===== src/rtl/spascharm_pkg.sv =====
// Constants shared by the trigger/cycle block packer and the FIFO unpacker,
// so both ends of the byte FIFO agree on framing.
package spascharm_pkg;

  localparam logic [7:0] HDR_TRIG            = 8'hFF;
  localparam logic [7:0] HDR_CYCLE           = 8'hBF;
  localparam int         TRIG_PAYLOAD_BYTES  = 9;
  localparam int         CYCLE_PAYLOAD_BYTES = 3;
  localparam int         PAYLOAD_BITS        = 6;
  localparam int         CNT_W               = 4;

  typedef enum logic [1:0] {
    UNPACK_HUNT = 2'd0,
    UNPACK_TPAY = 2'd1,
    UNPACK_CPAY = 2'd2
  } unpack_state_e;

endpackage


===== src/rtl/fifo_unpack_rec_assemble.sv =====
// Shadow assembly of 6-bit payload groups into the number/time fields.
// Outputs are the merged next values so the caller can capture a record on the final byte.
module rec_assemble
  import spascharm_pkg::*;
(
  input  logic             clk,
  input  logic             rst,
  input  logic             clear_i,
  input  logic             load_i,
  input  logic [CNT_W-1:0] cnt_i,
  input  logic [5:0]       grp_i,
  output logic [17:0]      num_o,
  output logic [35:0]      time_o
);

  logic [17:0] num_q, num_d;
  logic [35:0] time_q, time_d;

  always_comb begin
    num_d  = num_q;
    time_d = time_q;
    if (clear_i) begin
      num_d  = '0;
      time_d = '0;
    end else if (load_i) begin
      // Group k lands at bit 6k of num, groups 3..8 land at bit 6(k-3) of time.
      for (int k = 0; k < 3; k++) begin
        if (cnt_i == CNT_W'(k)) num_d[PAYLOAD_BITS*k +: PAYLOAD_BITS] = grp_i;
      end
      for (int k = 0; k < 6; k++) begin
        if (cnt_i == CNT_W'(k + 3)) time_d[PAYLOAD_BITS*k +: PAYLOAD_BITS] = grp_i;
      end
    end
  end

  always_ff @(posedge clk) begin
    if (rst) begin
      num_q  <= '0;
      time_q <= '0;
    end else begin
      num_q  <= num_d;
      time_q <= time_d;
    end
  end

  assign num_o  = num_d;
  assign time_o = time_d;

endmodule


===== src/rtl/fifo_unpack.sv =====
// Reads framed trigger/cycle blocks from a standard (registered-output) byte FIFO,
// validates framing and presents one parallel record at a time on valid/ready.
// Handshake: a record transfers on any clock edge where rec_valid && rec_ready; rec_* hold while rec_valid=1.
module fifo_unpack
  import spascharm_pkg::*;
#(
  parameter int ERRW = 16
) (
  input  logic            clk,
  input  logic            rst,
  input  logic [7:0]      fifo_data,
  input  logic            fifo_empty,
  output logic            fifo_rd,
  output logic            rec_valid,
  input  logic            rec_ready,
  output logic            rec_trig,
  output logic [17:0]     rec_num,
  output logic [35:0]     rec_time,
  output logic [ERRW-1:0] err_cnt,
  output logic [1:0]      dbg_state
);

  localparam logic [CNT_W-1:0] TRIG_LAST  = CNT_W'(TRIG_PAYLOAD_BYTES - 1);
  localparam logic [CNT_W-1:0] CYCLE_LAST = CNT_W'(CYCLE_PAYLOAD_BYTES - 1);

  unpack_state_e    state_q;
  logic [CNT_W-1:0] cnt_q;
  logic             inflight_q;
  logic             rec_valid_q, rec_trig_q;
  logic [17:0]      rec_num_q;
  logic [35:0]      rec_time_q;
  logic [ERRW-1:0]  err_q;

  logic             is_trig_hdr, is_cycle_hdr, byte_ok, in_payload, last_byte;
  logic             stop, asm_load, asm_clear, err_inc;
  unpack_state_e    hdr_state;
  logic [17:0]      asm_num;
  logic [35:0]      asm_time;

  assign is_trig_hdr  = (fifo_data == HDR_TRIG);
  assign is_cycle_hdr = (fifo_data == HDR_CYCLE);
  assign byte_ok      = (fifo_data[7:6] == 2'b00);
  assign in_payload   = inflight_q && (state_q != UNPACK_HUNT);
  assign last_byte    = ((state_q == UNPACK_TPAY) && (cnt_q == TRIG_LAST)) ||
                        ((state_q == UNPACK_CPAY) && (cnt_q == CYCLE_LAST));

  // Do not fetch past the final payload byte: the record it completes occupies the output next cycle.
  assign stop    = inflight_q && last_byte;
  assign fifo_rd = !rst && !fifo_empty && !rec_valid_q && !stop;

  assign asm_load  = in_payload && byte_ok;
  assign asm_clear = inflight_q && (is_trig_hdr || is_cycle_hdr);
  assign err_inc   = inflight_q &&
                     (((state_q == UNPACK_HUNT) && !is_trig_hdr && !is_cycle_hdr) ||
                      ((state_q != UNPACK_HUNT) && !byte_ok));

  always_comb begin
    hdr_state = UNPACK_HUNT;
    if (is_trig_hdr)       hdr_state = UNPACK_TPAY;
    else if (is_cycle_hdr) hdr_state = UNPACK_CPAY;
  end

  rec_assemble u_asm (
    .clk     (clk),
    .rst     (rst),
    .clear_i (asm_clear),
    .load_i  (asm_load),
    .cnt_i   (cnt_q),
    .grp_i   (fifo_data[5:0]),
    .num_o   (asm_num),
    .time_o  (asm_time)
  );

  always_ff @(posedge clk) begin
    if (rst) begin
      state_q     <= UNPACK_HUNT;
      cnt_q       <= '0;
      inflight_q  <= 1'b0;
      rec_valid_q <= 1'b0;
      rec_trig_q  <= 1'b0;
      rec_num_q   <= '0;
      rec_time_q  <= '0;
      err_q       <= '0;
    end else begin
      inflight_q <= fifo_rd;
      if (rec_valid_q && rec_ready) rec_valid_q <= 1'b0;
      if (err_inc && (err_q != {ERRW{1'b1}})) err_q <= err_q + ERRW'(1);
      if (inflight_q) begin
        case (state_q)
          UNPACK_HUNT: begin
            state_q <= hdr_state;
            cnt_q   <= '0;
          end
          UNPACK_TPAY, UNPACK_CPAY: begin
            if (!byte_ok) begin
              // A header in place of payload starts a new block at once.
              state_q <= hdr_state;
              cnt_q   <= '0;
            end else if (last_byte) begin
              state_q     <= UNPACK_HUNT;
              cnt_q       <= '0;
              rec_valid_q <= 1'b1;
              rec_trig_q  <= (state_q == UNPACK_TPAY);
              rec_num_q   <= asm_num;
              rec_time_q  <= (state_q == UNPACK_TPAY) ? asm_time : 36'd0;
            end else begin
              cnt_q <= cnt_q + CNT_W'(1);
            end
          end
          default: begin
            state_q <= UNPACK_HUNT;
            cnt_q   <= '0;
          end
        endcase
      end
    end
  end

  assign rec_valid = rec_valid_q;
  assign rec_trig  = rec_trig_q;
  assign rec_num   = rec_num_q;
  assign rec_time  = rec_time_q;
  assign err_cnt   = err_q;
  assign dbg_state = state_q;

endmodule


===== config.mk =====
export PLATFORM = asap7
export DESIGN_NAME = fifo_unpack
export DESIGN_NICKNAME = d
export VERILOG_FILES = /design/src/rtl/spascharm_pkg.sv /design/src/rtl/fifo_unpack_rec_assemble.sv /design/src/rtl/fifo_unpack.sv
export SDC_FILE = /design/constraint.sdc
export NUM_CORES = 1
export LEC_CHECK = 0
export BUFFER_PORTS_ARGS = -buffer_cell BUFx2_ASAP7_75t_R
export CORE_ASPECT_RATIO = 0.75
export CORE_MARGIN = 1
export CORE_UTILIZATION = 58
export CORNER = BC
export DETAILED_ROUTE_END_ITERATION = 8
export PLACE_DENSITY_LB_ADDON = 0.3
export SKIP_CTS_REPAIR_TIMING = 1
export SYNTH_ARGS = -nofsm -noshare
export SYNTH_HDL_FRONTEND = slang
export SYNTH_SLANG_ARGS = --single-unit
export TNS_END_PERCENT = 5

===== constraint.sdc =====
# times in ps, capacitances in fF
create_clock -name clk -period 240 [get_ports clk]
set_clock_uncertainty 5 [all_clocks]
set_input_delay 48 -clock clk [delete_from_list [all_inputs] [get_ports clk]]
set_output_delay 48 -clock clk [all_outputs]
set_load 0.5 [all_outputs]

===== asap7_excerpts/config.mk =====
# From asap7/config.mk (excerpt)
# A value set with ?= is a default, which the design's own settings replace.
export DONT_USE_CELLS          = *x1p*_ASAP7* *xp*_ASAP7*
export DONT_USE_CELLS          += SDF* ICG*
export MIN_ROUTING_LAYER       ?= M2
export MIN_CLK_ROUTING_LAYER   ?= M4
export MAX_ROUTING_LAYER       ?= M7

===== asap7_excerpts/tech.lef =====
# From asap7/lef/asap7_tech_1x_201209.lef (excerpt)
LAYER M1
  TYPE ROUTING ;
  DIRECTION VERTICAL ;
  PITCH 0.036 ;
  WIDTH 0.018 ;
END M1
LAYER M2
  TYPE ROUTING ;
  DIRECTION HORIZONTAL ;
  WIDTH 0.018 ;
  PITCH 0.045 0.036 ;
END M2
LAYER M3
  TYPE ROUTING ;
  DIRECTION VERTICAL ;
  PITCH 0.036 ;
  WIDTH 0.018 ;
END M3
LAYER M4
  TYPE ROUTING ;
  DIRECTION HORIZONTAL ;
  PITCH 0.048 ;
  WIDTH 0.024 ;
END M4
LAYER M5
  TYPE ROUTING ;
  DIRECTION VERTICAL ;
  PITCH 0.048 ;
  WIDTH 0.024 ;
END M5
LAYER M6
  TYPE ROUTING ;
  DIRECTION HORIZONTAL ;
  PITCH 0.064 ;
  WIDTH 0.032 ;
END M6
LAYER M7
  TYPE ROUTING ;
  DIRECTION VERTICAL ;
  PITCH 0.064 ;
  WIDTH 0.032 ;
  TYPE ROUTING ;
  DIRECTION VERTICAL ;
END M7
# From asap7/lef/asap7sc7p5t_28_R_1x_220121a.lef (excerpt)
SITE asap7sc7p5t
  CLASS CORE ;
  SIZE 0.054 BY 0.270 ;
END asap7sc7p5t

===== asap7_excerpts/setRC.tcl =====
# From asap7/setRC.tcl (excerpt)
# kohm/um and fF/um, for estimates until the routed wires are extracted.
set_layer_rc -layer M2 -resistance 4.62311E-02 -capacitance 1.84542E-01
set_layer_rc -layer M3 -resistance 3.63251E-02 -capacitance 1.53955E-01
set_layer_rc -layer M4 -resistance 2.03083E-02 -capacitance 1.89434E-01
set_layer_rc -layer M5 -resistance 1.93005E-02 -capacitance 1.71593E-01
set_layer_rc -layer M6 -resistance 1.18619E-02 -capacitance 1.76146E-01
set_layer_rc -layer M7 -resistance 1.25311E-02 -capacitance 1.47030E-01
set_wire_rc -signal -resistance 3.23151E-02 -capacitance 1.73323E-01
set_wire_rc -clock -resistance 5.13971E-02 -capacitance 1.44549E-01

===== asap7_excerpts/cells.lib =====
/* Parts of the Liberty data used for synthesis and timing (excerpt, values as in the source). It
   holds, for a selection of cell families, the type with the most instances after synthesis. It
   also covers part of the worst setup path after synthesis. Delay tables are given for some arcs of
   that path. All files have the units and conditions of the first. Everything else is left out. */
/* asap7/lib/NLDM/asap7sc7p5t_AO_RVT_FF_nldm_211120.lib.gz */
library (asap7sc7p5t_AO_RVT_FF_nldm_211120) {
  delay_model : table_lookup;
  capacitive_load_unit (1,ff);
  leakage_power_unit : "1pW";
  time_unit : "1ps";
  voltage_unit : "1V";
  nom_temperature : 0;
  nom_voltage : 0.77;
  operating_conditions (PVT_0P77V_0C) {
    process : 1;
    temperature : 0;
    voltage : 0.77;
  }
  cell (AO21x1_ASAP7_75t_R) {
    area : 0.08748;
    leakage_power () {
      value : 82.0151;
    }
    pin (Y) {
      direction : output;
      function : "(A1 * A2) + (B)";
      max_capacitance : 46.08;
    }
    pin (A1) {
      direction : input;
      capacitance : 0.620008;
    }
    pin (A2) {
      direction : input;
      capacitance : 0.634173;
    }
    pin (B) {
      direction : input;
      capacitance : 0.634463;
    }
  }
}
/* asap7/lib/NLDM/asap7sc7p5t_INVBUF_RVT_FF_nldm_220122.lib.gz */
library (asap7sc7p5t_INVBUF_RVT_FF_nldm_211120) {
  lu_table_template (delay_template_7x7_x1) {
    variable_1 : input_net_transition;
    variable_2 : total_output_net_capacitance;
  }
  cell (BUFx3_ASAP7_75t_R) {
    area : 0.08748;
    pin (Y) {
      direction : output;
      function : "A";
      max_capacitance : 92.16;
      timing () {
        related_pin : "A";
        timing_sense : positive_unate;
        timing_type : combinational;
        cell_rise (delay_template_7x7_x1) {
          index_1 ("5, 10, 20, 40, 80, 160, 320");
          index_2 ("1.44, 2.88, 5.76, 11.52, 23.04, 46.08, 92.16");
          values ( \
            "11.5991, 13.2707, 16.1685, 21.4832, 31.7658, 52.1587, 92.8633", \
            "13.1278, 14.7776, 17.6644, 22.9715, 33.2555, 53.6453, 94.3518", \
            "15.8255, 17.495, 20.3944, 25.6585, 35.9459, 56.3511, 97.0527", \
            "19.397, 21.1285, 24.0605, 29.4169, 39.6587, 60.0748, 100.767", \
            "24.01, 25.8579, 28.8689, 34.2457, 44.549, 64.9698, 105.804", \
            "29.7434, 31.8028, 35.0564, 40.4207, 50.6544, 71.1613, 111.883", \
            "36.184, 38.5544, 42.1955, 48.0169, 58.3653, 78.6883, 119.356" \
          );
        }
      }
    }
    pin (A) {
      direction : input;
      capacitance : 0.693513;
    }
  }
  cell (INVx1_ASAP7_75t_R) {
    area : 0.04374;
    leakage_power () {
      value : 32.6162;
    }
    pin (Y) {
      direction : output;
      function : "!A";
      max_capacitance : 46.08;
    }
    pin (A) {
      direction : input;
      capacitance : 0.683716;
    }
  }
}
/* asap7/lib/NLDM/asap7sc7p5t_OA_RVT_FF_nldm_211120.lib.gz */
library (asap7sc7p5t_OA_RVT_FF_nldm_211120) {
  cell (OAI22x1_ASAP7_75t_R) {
    area : 0.1458;
    leakage_power () {
      value : 120.078;
    }
    pin (Y) {
      direction : output;
      function : "(!A1 * !A2) + (!B1 * !B2)";
      max_capacitance : 46.08;
    }
    pin (A1) {
      direction : input;
      capacitance : 1.19764;
    }
    pin (A2) {
      direction : input;
      capacitance : 1.33519;
    }
    pin (B1) {
      direction : input;
      capacitance : 1.10439;
    }
    pin (B2) {
      direction : input;
      capacitance : 1.24926;
    }
  }
}
/* asap7/lib/NLDM/asap7sc7p5t_SIMPLE_RVT_FF_nldm_211120.lib.gz */
library (asap7sc7p5t_SIMPLE_RVT_FF_nldm_250407) {
  lu_table_template (delay_template_7x7) {
    variable_1 : input_net_transition;
    variable_2 : total_output_net_capacitance;
  }
  cell (NOR2x1_ASAP7_75t_R) {
    area : 0.08748;
    cell_leakage_power : 45.8729;
    leakage_power () {
      value : 45.8729;
    }
    pin (Y) {
      direction : output;
      function : "(!A * !B)";
      max_capacitance : 46.08;
    }
    pin (A) {
      direction : input;
      capacitance : 1.08944;
    }
    pin (B) {
      direction : input;
      capacitance : 1.10419;
    }
  }
  cell (OR4x1_ASAP7_75t_R) {
    area : 0.10206;
    pin (Y) {
      direction : output;
      function : "(A) + (B) + (C) + (D)";
      max_capacitance : 46.08;
      timing () {
        related_pin : "A";
        timing_sense : positive_unate;
        timing_type : combinational;
        cell_fall (delay_template_7x7) {
          index_1 ("5, 10, 20, 40, 80, 160, 320");
          index_2 ("0.72, 1.44, 2.88, 5.76, 11.52, 23.04, 46.08");
          values ( \
            "21.6998, 24.5747, 29.284, 37.2037, 51.3206, 78.2612, 131.569", \
            "22.7491, 25.6279, 30.3266, 38.2458, 52.3677, 79.3021, 132.608", \
            "25.4538, 28.3186, 33.0125, 40.9382, 55.0602, 81.9959, 135.314", \
            "30.3312, 33.297, 38.0753, 46.0905, 60.2347, 87.1943, 140.498", \
            "37.6556, 40.5978, 45.3613, 53.4889, 67.9403, 95.1434, 148.431", \
            "48.9856, 52.0806, 56.9736, 65.1252, 79.5009, 106.748, 160.398", \
            "67.2928, 70.6477, 75.931, 84.2752, 98.6505, 125.812, 179.486" \
          );
        }
      }
    }
    pin (A) {
      direction : input;
      capacitance : 0.65693;
    }
    pin (B) {
      direction : input;
      capacitance : 0.613645;
    }
    pin (C) {
      direction : input;
      capacitance : 0.612334;
    }
    pin (D) {
      direction : input;
      capacitance : 0.630443;
    }
  }
}
/* asap7/lib/NLDM/asap7sc7p5t_SEQ_RVT_FF_nldm_220123.lib */
library (asap7sc7p5t_SEQ_RVT_FF_nldm_220123) {
  cell (DFFHQNx1_ASAP7_75t_R) {
    area : 0.2916;
    leakage_power () {
      value : 150.698;
    }
    pin (QN) {
      direction : output;
      function : "IQN";
      max_capacitance : 46.08;
    }
    pin (CLK) {
      direction : input;
      capacitance : 0.52201;
    }
    pin (D) {
      direction : input;
      capacitance : 0.62135;
    }
    ff (IQN,IQNN) {
      clocked_on : "CLK";
      next_state : "!D";
    }
  }
}

# The excerpt's cells in the synthesized netlist
# synth_cell_usage
cell_type	count	area_um2
DFFHQNx1	133	38.783
INVx1	97	4.243
NOR2x1	87	7.611
AO21x1	39	3.412
OAI22x1	36	5.249
BUFx3	20	1.750
OR4x1	16	1.633
other types (24)	174	18.035
all cells	602	80.715

# Worst setup path after synthesis, arc by arc
# No wires, ideal clock.
# synth_launch
path_kind	register to register
launch_clk_at_ps	0.0
# synth_arcs
cell_type	pins	edge_in_out	input_slew_ps	fanout	output_load_fF	arc_delay_ps	t_out_ps
DFFHQNx1	CLK -> QN	rise -> fall	0.0	7	4.82	46.0	46.0
OR5x1	E -> Y	fall -> fall	33.8	3	1.84	40.1	86.1
OR4x1	A -> Y	fall -> fall	17.6	1	1.28	27.1	113.1
NAND3x1	C -> Y	fall -> rise	12.9	2	1.31	15.2	128.3
BUFx3	A -> Y	rise -> rise	18.6	10	7.43	21.5	149.8
OR4x1	D -> Y	rise -> rise	18.1	2	1.63	17.5	167.3
XNOR2x2	B -> Y	rise -> rise	12.5	1	0.58	21.0	188.3
AND2x2	B -> Y	rise -> rise	6.5	1	0.62	13.6	201.9
# synth_path_end
arrival_ps	201.9
required_time_ps	220.0
slack_ps	18.1

==> run_results.csv <==
group,metric,value,unit
timing,period_minus_slack,258,ps
critical_path,cp_slowest_cell,"DFFHQNx2",
floorplan,dieArea,191,sq um
floorplan,rows,37,
logic_synthesis,ys_seq_area_share,48.0,%
logic_synthesis,synth_cell_types,31,
critical_path,reg2reg_setup_slack,9,ps
cts,cts.clk_slew.worst_paths,11,ps
place,port_buffers,86,
critical_path,endpoint,"fifo_rd",
global_routing,first_global_vias,5225,
timing,worst_slack,-18.1,ps
logic_synthesis,netlist_area,80.7,sq um
logic_synthesis,async_flop_share,0,%
cts,cts-root-buf,"BUFx4",
status,status,"finished, violations left",
drt,drtPass1Iterations,4,
cells_and_area,drive_gt1_share,32.1,%
logic_synthesis,synth_common_cells,"DFFHQNx1 (133), INVx1 (97), NOR2x1 (87)",
drt,dr_total_vias,5421,
timing,slew_violations,0,
cts,clk_latency,61,ps
place,dp.final_hpwl,1.04,mm
logic_synthesis,yosys_warnings,1,
logic_synthesis,yosys.area.top_type,"DFFHQNx1",
critical_path,startpoint,"dbg_state[1]$_SDFFE_PP0P_",
hold_path,hp-start,"rst",
timing,rsz0062_at_grt,"true",
cells_and_area,diodes,0,
floorplan,start_util,59.6,%
job,cap_violations,0,
drt,routedWlPerCell,1.87,um
logic_synthesis,synthFlopType,"DFFHQNx1",
critical_path,crit_path_end_kind,"primary output",
logic_synthesis,ys_ff_latch,133,
floorplan,die_h,12.2,um
critical_path,critPathKind,"reg -> out",
timing,relSlewSlack,79.4,%
critical_path,critPathRequiredTime,187,ps
logic_synthesis,synthTopCellsByArea,"DFFHQNx1 (48%), NOR2x1 (9.4%), OAI22x1 (6.5%)",
cells_and_area,fillers,697,
floorplan,chipWidth,15.6,um
drt,drc,0,
drt,ant_nets,0,
cts,cts_sinks,133,
logic_synthesis,synth_fp_nets,614,
global_routing,grt_max_degree,28,
power_and_ir_drop,p_per_area,19400,nW/um^2
critical_path,cp_num_buf_inv,2,
global_routing,grt_overflow,0,
place,routabilityCongestion,0.593,
critical_path,crit_chain,"INVx2 > OR4x1 > AO21x2 > OA211x2 > BUFx3",
critical_path,critPathMaxStageDelay,48,ps
logic_synthesis,avgSynthCellArea,0.134,sq um
drt,wl_m4,148,um
global_routing,grt_usage,9.82,%
cts,htreeDepth,4,
drt,viasPerCell,6.75,
place,dp.cells,761,
timing,setup_tns,-18.1,ps
status,violations,"negative setup slack",
timing,hold_viol_final,0,
critical_path,reg2reg_depth,7,
critical_path,critPathMaxFanout,6,
cells_and_area,nets,728,
drt,wl,1.50,mm
floorplan,ioPinCount,87,
logic_synthesis,syn_inst,602,
power_and_ir_drop,p_leak,62.2,nW
critical_path,cpLargestDelayFamily,"flip-flops",
timing,worst_pin_slew,66.0,ps
cells_and_area,instances_no_fill,803,
critical_path,cp-start-kind,"register",
critical_path,cp.arrival,205,ps
global_routing,grt_pass1_wl,2.42,mm
timing,setup_violations,1,
drt,drt_iter0_drc,156,
cts,cts_buffers,17,
timing,max_freq,3870,MHz
logic_synthesis,synth_top_cell_area_share,48.0,%
critical_path,path_depth,5,
cells_and_area,area_delta_synth_final,18.6,%
power_and_ir_drop,vdd_drop_max,6.44,mV
floorplan,coreArea,135,sq um
timing,fin_crit_sh,108,%
hold_path,hold_path_class,"in -> reg",
critical_path,r2r_end,"rec_time[14]$_SDFFE_PP0P_",
cts,clk_path_buf_depth,2,
cts,tritoncts,"done",
critical_path,r2r_start,"dbg_state[1]$_SDFFE_PP0P_",
logic_synthesis,synth_most_common_cell,"DFFHQNx1",
drt,m2_length,602,um
drt,route.m3.wl,691,um
worst reg2reg max path, stage delays in order (launching register included):
cell,delay (ps)
DFFHQNx2,50
BUFx3,19
AND2x2,22
OR3x1,31
OR4x1,29
BUFx3,23
AO21x2,27
OAI22x1,12
cell type report:
class | count | area [sq um] | share of cell area (%)
inverter | 100 | 4.43 | 4.63
multi-input combinational | 332 | 34.0 | 35.6
sequential | 133 | 38.8 | 40.6
clock inverter | 3 | 0.248 | 0.259
clock buffer | 29 | 5.42 | 5.67
timing repair buffer | 132 | 10.6 | 11.1
tap | 74 | 2.16 | 2.26
worst min-delay path by stage:
stage | endpoint | slack, ps | cells past startpoint
CTS | rec_valid$_SDFF_PP0_ | 0.02 | 3
floorplan | rec_trig$_SDFFE_PP0P_ | 29 | 1
global route | err_cnt[9]$_SDFFE_PP0P_ | 2 | 2
finish | err_cnt[9]$_SDFFE_PP0P_ | 4 | 2
detailed placement | rec_num[7]$_SDFFE_PP0P_ | 30 | 1
global placement | rec_trig$_SDFFE_PP0P_ | 30 | 1
cells in the final DEF, fill, tap and decap left out, drive strengths merged:
| cell type | instances |
|---|---|
| AND2 | 13 |
| AND3 | 12 |
| AND4 | 3 |
| AND5 | 2 |
| AO21 | 52 |
| AOI21 | 2 |
| AOI211 | 1 |
| AOI22 | 18 |
| BUF | 161 |
| DFFHQN | 133 |
| INV | 103 |
| NAND2 | 26 |
| NAND3 | 2 |
| NOR2 | 87 |
| OA21 | 7 |
| OA211 | 3 |
| OAI21 | 2 |
| OAI22 | 36 |
| OR2 | 20 |
| OR3 | 22 |
| OR4 | 16 |
| OR5 | 3 |
| XNOR2 | 5 |
flip-flops by register name, indices dropped and copies added, names as in the netlist:
signal	cells
err_cnt	16
inflight_q	1
cnt_q	4
u_asm.time_q	36
dbg_state	2
rec_num	18
rec_time	36
rec_trig	1
rec_valid	1
u_asm.num_q	18
power by group:
part	total [mW]	switching (mW)	internal [mW]
logic	0.0612	0.0424	0.0187
clock network	0.957	0.335	0.621
registers	0.840	0.00100	0.839
metrics by stage:
| stage | cell area, sq um | power [mW] | setup WS (ps) | hold WS (ps) | util [%] |
|---|---|---|---|---|---|
| 4_1_cts | 94.8 | 1.86 | -29.6 | 0.0224 | 70.0 |
| 5_1_grt | 95.7 | 1.89 | -24.2 | 1.98 | 70.7 |
| 2_1_floorplan | 80.7 | 0.914 | 18.1 | 29.2 | - |
| 3_3_place_gp | 89.1 | 0.926 | 15.1 | 30.0 | 65.8 |
| 3_5_place_dp | 89.1 | 0.926 | 12.3 | 30.2 | 65.8 |
| 6_report | 95.7 | 1.86 | -18.1 | 3.90 | 70.7 |
cells by family (layout without fill, tap and decap cells):
family / count (synthesis) / in the layout / synth area share [%]
buf+inv: 137 / 264 / 9.81
compound gates: 121 / 121 / 17.7
simple gates: 206 / 206 / 23.4
xor+xnor: 5 / 5 / 0.993
flops: 133 / 133 / 48.0
routing by layer:
layer | vias to the layer above | share of wire [%] | global-route usage [%]
M6 | 0 | 0 | 0
M4 | 74 | 9.9 | 3.75
M3 | 302 | 46 | 18.2
M5 | 0 | 3.7 | 3.54
M1 | 2176 | - | -
M7 | - | 0 | 0
M2 | 2869 | 40 | 22.9
Note: power is estimated with default switching activity, not from simulation.
